**src/rtl/alu_seq.sv**
```systemverilog
// Sequential ALU: one shared DW-bit adder serves ADD/SUB/SLT and an iterative
// shift-add multiplier, behind a start/ready/done handshake with registered results.
module alu_seq #(
   parameter int unsigned DW = 32
) (
   input  logic          clk,
   input  logic          rst,
   input  logic          start,
   input  logic [DW-1:0] A,
   input  logic [DW-1:0] B,
   input  logic [2:0]    alu_control,
   output logic          ready,
   output logic          done,
   output logic [DW-1:0] y,
   output logic          zero,
   output logic          carry
);

   localparam int unsigned CW = (DW > 2) ? $clog2(DW) : 1;

   localparam logic [2:0] OP_ADD = 3'b000;
   localparam logic [2:0] OP_SUB = 3'b001;
   localparam logic [2:0] OP_AND = 3'b010;
   localparam logic [2:0] OP_OR  = 3'b011;
   localparam logic [2:0] OP_XOR = 3'b100;
   localparam logic [2:0] OP_SLT = 3'b101;
   localparam logic [2:0] OP_MUL = 3'b110;

   typedef enum logic {S_IDLE, S_MUL} state_t;

   state_t          state;
   logic [DW-1:0]   mcand;
   logic [DW-1:0]   mplier;
   logic [DW-1:0]   acc;
   logic [CW-1:0]   cnt;

   logic [DW-1:0]   add_a;
   logic [DW-1:0]   add_b;
   logic            add_cin;
   logic [DW:0]     sum;
   logic            slt;
   logic [DW-1:0]   res;
   logic            res_carry;
   logic [DW-1:0]   acc_next;

   // Shared adder: multiplier accumulate while busy, otherwise the ALU operands
   // (B inverted with carry-in for SUB and SLT).
   always_comb begin
      add_a   = A;
      add_b   = B;
      add_cin = 1'b0;
      if (state == S_MUL) begin
         add_a = acc;
         add_b = mcand;
      end else if (alu_control == OP_SUB || alu_control == OP_SLT) begin
         add_b   = ~B;
         add_cin = 1'b1;
      end
      sum = {1'b0, add_a} + {1'b0, add_b} + (DW+1)'(add_cin);
   end

   // Signed less-than: sign of the difference corrected by signed overflow.
   assign slt      = sum[DW-1] ^ ((A[DW-1] ^ B[DW-1]) & (sum[DW-1] ^ A[DW-1]));
   assign acc_next = mplier[0] ? sum[DW-1:0] : acc;

   // Single-cycle result selection.
   always_comb begin
      res       = '0;
      res_carry = 1'b0;
      case (alu_control)
         OP_ADD, OP_SUB: begin
            res       = sum[DW-1:0];
            res_carry = sum[DW];
         end
         OP_AND:  res = A & B;
         OP_OR:   res = A | B;
         OP_XOR:  res = A ^ B;
         OP_SLT:  res[0] = slt;
         default: res = '0;
      endcase
   end

   // Control state, multiplier datapath and registered outputs.
   always_ff @(posedge clk) begin
      if (rst) begin
         state  <= S_IDLE;
         ready  <= 1'b1;
         done   <= 1'b0;
         y      <= '0;
         zero   <= 1'b1;
         carry  <= 1'b0;
         mcand  <= '0;
         mplier <= '0;
         acc    <= '0;
         cnt    <= '0;
      end else begin
         done <= 1'b0;
         case (state)
            S_IDLE: begin
               if (start) begin
                  if (alu_control == OP_MUL) begin
                     mcand  <= A;
                     mplier <= B;
                     acc    <= '0;
                     cnt    <= '0;
                     ready  <= 1'b0;
                     state  <= S_MUL;
                  end else begin
                     y     <= res;
                     zero  <= (res == '0);
                     carry <= res_carry;
                     done  <= 1'b1;
                  end
               end
            end
            S_MUL: begin
               acc    <= acc_next;
               mcand  <= mcand << 1;
               mplier <= mplier >> 1;
               cnt    <= cnt + CW'(1);
               if (cnt == CW'(DW-1)) begin
                  y     <= acc_next;
                  zero  <= (acc_next == '0);
                  carry <= 1'b0;
                  done  <= 1'b1;
                  ready <= 1'b1;
                  state <= S_IDLE;
               end
            end
            default: state <= S_IDLE;
         endcase
      end
   end

endmodule

```
**config.mk**
```make
export PLATFORM = asap7
export DESIGN_NAME = alu_seq
export DESIGN_NICKNAME = d
export VERILOG_FILES = /design/src/rtl/alu_seq.sv
export SDC_FILE = /design/constraint.sdc
export NUM_CORES = 1
export LEC_CHECK = 0
export ABC_CLOCK_PERIOD_IN_PS = 540
export BUFFER_PORTS_ARGS = -buffer_cell BUFx4_ASAP7_75t_R
export CAP_MARGIN = 20
export CELL_PAD_IN_SITES_DETAIL_PLACEMENT = 1
export CELL_PAD_IN_SITES_GLOBAL_PLACEMENT = 2
export CORE_ASPECT_RATIO = 1.2
export CORE_MARGIN = 1
export CORE_UTILIZATION = 37
export CORNER = BC
export DETAILED_ROUTE_END_ITERATION = 10
export PLACE_DENSITY_LB_ADDON = 0.1
export SLEW_MARGIN = 20
export SYNTH_ARGS = -nofsm -noshare
export SYNTH_HDL_FRONTEND = slang
export SYNTH_SLANG_ARGS = --single-unit
```
**constraint.sdc**
```tcl
# times in ps, capacitances in fF
create_clock -name clk -period 540 [get_ports clk]
set_input_delay 108 -clock clk [delete_from_list [all_inputs] [get_ports clk]]
set_output_delay 108 -clock clk [all_outputs]
set_load 2 [all_outputs]
```
==> metrics.txt, run 1 <==
DR WL M3=2950 um; first-pass GRT wire length=8960 um; Global Route Usage Sum=11.5%; Die W=23.2 um; pwr/cell area=7410 mW/mm^2; Period minus WS final=538 ps; share of cells above drive strength 1=51.9%; placed cell area=217 sq um; initial DRC count=275; Synth area leaders=DFFHQNx1 (20%), OA21x2 (6.7%), OA211x2 (6.4%); cts hold-fix bufs=0; vias in the first global route=14900; TritonCTS buffer count=17; Hold Path Depth=1; GPL Wtd Cong=0.580; height of the chip=27.4 um; Die ar.=636 sq um; Worst Setup Path Type=reg2reg; Logic pwr share=38.6%; Slew HR=20.5%; Max FO, Critical Path=57; worst-case clock skew=7.46 ps; Rows=93; sequential fraction of design power=25.6%; drt total wl=6140 um; TritonCTS clock tree=done; Synth Register Bits=138; crit path DAT=590 ps; Worst-Margin Slew=254 ps; RSZ-0062 raised after global routing=no; Post-Syn Instances=1658; Commonest cells post-synth=DFFHQNx1 (138), NAND2x1 (137), OA21x2 (131); internal power=1.14 mW; dominant synthesized flop cell=DFFHQNx1; final hold slack=35.2 ps; Max-Cap Viols=0; diodes inserted=0; Synth Cell Area=199 sq um; Synth cell types=49; DRC=0; worst r2r path cells=15; wire length on M2=2710 um; Hold Fails Final Rpt=0; Layout area overhead=13.0%; Final setup viols=0; vias per cell=8.17; routed len/inst=3.09 um; crit share post-route=99.6%; Hold Path Class=reg2reg; worst path required time=592 ps; async set-reset flop share out of synthesis=0%; vias=16200; most frequent cell after synthesis=DFFHQNx1; max-slew violations=0; total of cells resized after clock tree synthesis=0; HPWL Detailed=4650 um; Post-CTS Setup Inserts=0; post-synthesis sequential area ratio=20.2%; Layout Nets=1862; LEAKAGE=162 nW; crit end category=register; Sink Count=138; CORE AREA=532 sq um; Post-Syn Area per Cell=0.120 sq um; Net Count, Synth=1730; Reg clk slew, reported paths=11 ps; Pre-Repair DR Iteration Count=3; Switching Power=528 uW; clock root buffer=BUFx8; DRT antenna net count=0; peak supply drop=0.00381 V; clock latency on the worst-skew pair=64 ps; Ports=106; largest net degree at the start of global routing=58; YS warnings=1; DR WL M4=353 um; post-synth top area cell=DFFHQNx1; worst-case clock buffer depth=2; initial core utilization=37.5%; Net Sw Frac=31.6%; Startpoint Class=register; final instance area=225 sq um; global route overflow=0; Max Clock Freq=1860 MHz; port buffer count=105; Clk pwr share=35.8%; status=completed; post-synth top area share=20.2%; CTS HTree Levels=4
## kinds of logic after synthesis
logic type	count (synthesis)	share of synthesized area (%)
and+or+nand+nor	629	29.1
AOI/OAI and AO/OA	487	30.9
buffers and inverters	252	8.36
DFF	138	20.2
xor gates and xnor gates	87	7.04
adders and majority gates	65	4.35
## worst max-delay path: stages, from the launching register on
cell      delay (ps)
DFFHQNx3          61
INVx4             23
BUFx6f            23
AO211x2           50
AO32x1            22
AND4x1            28
AND5x2            32
AOI22x1           11
OA211x2           35
XNOR2x2           25
OA21x2            17
AND4x1            22
AND4x1            22
AND4x1            23
AND5x1            27
OA31x2            20
## layout make-up
| type | count | area (sq um) |
|---|---|---|
| fillers | 3402 | 306 |
| multi-input cells | 1268 | 143 |
| flip-flops and latches | 138 | 40.3 |
| repair buffers | 239 | 23.1 |
| clock buffers | 24 | 7.03 |
| inverters | 126 | 5.63 |
| well taps | 186 | 5.42 |
| clock inverters | 8 | 1.21 |
## path summary, 6_finish.rpt
path                                            to  slack [ps]          startpoint
worst min-delay path            ready$_SDFFE_PP1P_          35  ready$_SDFFE_PP1P_
worst max-delay path             zero$_SDFFE_PP1P_           2    state$_SDFF_PP0_
worst min register to register  ready$_SDFFE_PP1P_          35  ready$_SDFFE_PP1P_
worst max register to register   zero$_SDFFE_PP1P_           2    state$_SDFF_PP0_
## stage by stage
step	setup TNS [ps]	utilization (%)	total power [mW]	worst slack [ps]	cells
after floorplan	-5.96	-	0.933	-5.96	1658
after global placement	-22.9	40.8	1.08	-19.9	1957
after detailed placement	-31.6	40.8	1.08	-24.5	1957
after CTS	0	42.4	1.68	40.2	1989
after global routing	0	42.4	1.72	6.54	1989
final	0	42.4	1.67	1.96	1989
## layer usage
metal	track usage [%]	vias to the layer above	part of all wire (%)
M7	0	-	0
M6	0	2	0
M5	2.46	4	2.2
M4	2.15	102	5.7
M3	22.9	652	48
M2	28.3	9321	44
M1	-	6168	-
## power by group through the flow
stage	combinational (mW)	clock [mW]	sequential [mW]
final	0.645	0.597	0.427
after global routing	0.668	0.619	0.428
after CTS	0.644	0.605	0.427
after detailed placement	0.643	0	0.438
after global placement	0.641	0	0.438
after floorplan	0.498	0	0.436
## sequential cells by signal, summed over array words and instances, names as in the netlist, 5 cells and up
signal and cells:
cnt 5, mplier 32, mcand 32, acc 32
y 32
## layout by cell type, fill, tap and decap left out, types with 31 or more instances in the layout
master	netlist	routed
OA21x2	131	131
XOR2x2	31	31
NAND2x1	137	137
OR4x1	38	38
AOI211x1	38	38
DFFHQNx1	138	137
INVx1	123	123
BUFx4	0	105
AO21x1	58	58
AND2x2	92	91
MAJx2	63	63
XNOR2x2	50	50
OA211x2	109	109
BUFx3	8	122
AND4x1	43	43
OR2x2	118	118
OR3x1	90	90
NOR2x1	59	59
No activity file was read; power rests on OpenSTA's default activity.
==> run 2: changes to the inputs <==
--- a/config.mk
+++ b/config.mk
@@ -10,12 +10,12 @@
 export CAP_MARGIN = 20
 export CELL_PAD_IN_SITES_DETAIL_PLACEMENT = 1
 export CELL_PAD_IN_SITES_GLOBAL_PLACEMENT = 2
-export CORE_ASPECT_RATIO = 1.2
 export CORE_MARGIN = 1
 export CORE_UTILIZATION = 37
 export CORNER = BC
 export DETAILED_ROUTE_END_ITERATION = 10
 export PLACE_DENSITY_LB_ADDON = 0.1
+export REMOVE_ABC_BUFFERS = 1
 export SLEW_MARGIN = 20
 export SYNTH_ARGS = -nofsm -noshare
 export SYNTH_HDL_FRONTEND = slang
==> run 2 against run 1 <==
First-iteration DRC count is 17% higher. Critical path depth increased by 2. Critical path type unchanged. Cell area grew 0.90%.
==> metrics.txt, run 2 (synthesis results as in run 1) <==
Hold Fails Final Rpt=0; diodes inserted=0; Sink Count=138; most used cell, CP=AND4x1; share of cells above drive strength 1=52.5%; RSZ-0062 raised after global routing=no; HPWL Detailed=4460 um; Rows=85; Top Family by Delay on Critical Path=simple AND/OR/NAND/NOR gates; vias per cell=8.18; critical path's slowest cell=DFFHQNx3; r2r setup slk=5 ps; drt total wl=6090 um; clock root buffer=BUFx8; LEAKAGE=165 nW; peak supply drop=0.00274 V; Pre-Repair DR Iteration Count=4; register area=40.3 sq um; vias in the first global route=15000; Die W=25.2 um; height of the chip=25.2 um; Max-Cap Viols=0; initial core utilization=37.5%; pwr/cell area=7480 mW/mm^2; CORE AREA=532 sq um; largest net degree at the start of global routing=89; pre-CTS WS=-37.5 ps; Switching Power=520 uW; Startpoint Class=register; Layout Nets=1886; sequential fraction of design power=25.1%; count of buffer and inverter cells on the critical path=4; worst path required time=594 ps; Max Clock Freq=1870 MHz; max-slew violations=0; multi-input logic area=143 sq um; crit share post-route=99.1%; port buffer count=105; DRC=0; TritonCTS clock tree=done; crit end category=register; global route overflow=0; Logic pwr share=38.7%; Layout area overhead=14.0%; routed len/inst=3.05 um; clock latency on the worst-skew pair=64 ps; status=completed; Reg clk slew, reported paths=12 ps; first-pass GRT wire length=8920 um; Final setup viols=0; Period minus WS final=535 ps; crit path DAT=589 ps; worst-case clock buffer depth=2; worst-case clock skew=6.71 ps; overall power=1.70 mW; vias=16300; Ports=106; CTS HTree Levels=4; FF-to-FF End=zero$_SDFFE_PP1P_; initial DRC count=321; Slew HR=36.0%; GPL Wtd Cong=0.613; Worst Setup Path Type=reg2reg; Filler cells=3355; Global Route Usage Sum=11.4%; final instance area=227 sq um; final hold slack=36.3 ps; placed cell area=218 sq um; most frequent cells in the layout=BUFx3 (140), NAND2x1 (137), DFFHQNx1 (137), OA21x2 (131), INVx1 (123); setup_tns=0 ps; Max FO, Critical Path=68; Die ar.=636 sq um; Clk pwr share=36.2%; commonest non-fill, non-tap cell in the layout=BUFx3; worst r2r path cells=17; Net Sw Frac=30.6%; final setup margin=4.79 ps; DRT antenna net count=0; TritonCTS buffer count=17; Worst-Margin Slew=205 ps; Hold Path Class=reg2reg; CP Cell Sequence=INVx4 > BUFx6f > BUFx16f > AND2x2 > OR3x2 > XNOR2x2 > OR4x1 > BUFx3 > OR5x1 > OA22x2 > OA211x2 > XNOR2x1 > OA21x2 > AND4x1 > AND4x1 > AND3x1 > OA31x2; internal power=1.18 mW; CP max stage delay=57 ps; WP depth=17; Crit Reg-Reg Startpoint=state$_SDFF_PP0_; CP endpoint=zero$_SDFFE_PP1P_; CP startpoint=state$_SDFF_PP0_
## run 2: layout make-up
cell class | instances | share of cell area [%]
repair buffers | 263 | 11.3
clock inverters | 5 | 0.186
multi-input cells | 1268 | 62.7
flip-flops and latches | 138 | 17.7
well taps | 170 | 2.18
clock buffers | 26 | 3.37
inverters | 126 | 2.48
## run 2: routing by layer
metal | track usage, % | routed length [um]
M3 | 23.2 | 3020
M6 | 0 | 0
M5 | 2.43 | 135
M2 | 26.9 | 2630
M7 | 0 | 0
M4 | 2.44 | 312
## run 2: power groups by stage
stage | sequential [mW] | combinational (mW) | clock [mW]
floorplan | 0.443 | 0.481 | 0
global placement | 0.438 | 0.652 | 0
detailed placement | 0.438 | 0.654 | 0
CTS | 0.427 | 0.656 | 0.622
global route | 0.428 | 0.682 | 0.635
finish | 0.427 | 0.658 | 0.615
## run 2: worst min-delay path by stage
stage,from,to,slack [ps],depth (start not counted)
6_report,ready$_SDFFE_PP1P_,ready$_SDFFE_PP1P_,36,1
3_5_place_dp,ready$_SDFFE_PP1P_,ready$_SDFFE_PP1P_,36,1
3_3_place_gp,ready$_SDFFE_PP1P_,ready$_SDFFE_PP1P_,36,1
4_1_cts,mplier[6]$_SDFFE_PP0P_,mplier[5]$_SDFFE_PP0P_,36,1
5_1_grt,ready$_SDFFE_PP1P_,ready$_SDFFE_PP1P_,37,1
2_1_floorplan,ready$_SDFFE_PP1P_,ready$_SDFFE_PP1P_,34,1
## run 2: metrics by stage
stage | instances | util, %
after floorplan | 1532 | -
after global placement | 1957 | 41.1
after detailed placement | 1957 | 41.1
after CTS | 1988 | 42.6
after global routing | 1996 | 42.8
final | 1996 | 42.8
## run 2: repair_timing
item,CTS,global route
setup endpoints to repair,0,2
gates resized for setup,0,2
hold buffers,0,0
setup buffers,0,7
## run 2: worst reg2reg max path: cells and delay by family, from the launching register on
kind | cells | stage delay (ps)
simple gates | 7 | 249
compound gates | 4 | 87
buf+inv | 4 | 98
xor+xnor | 2 | 37
flops | 1 | 57
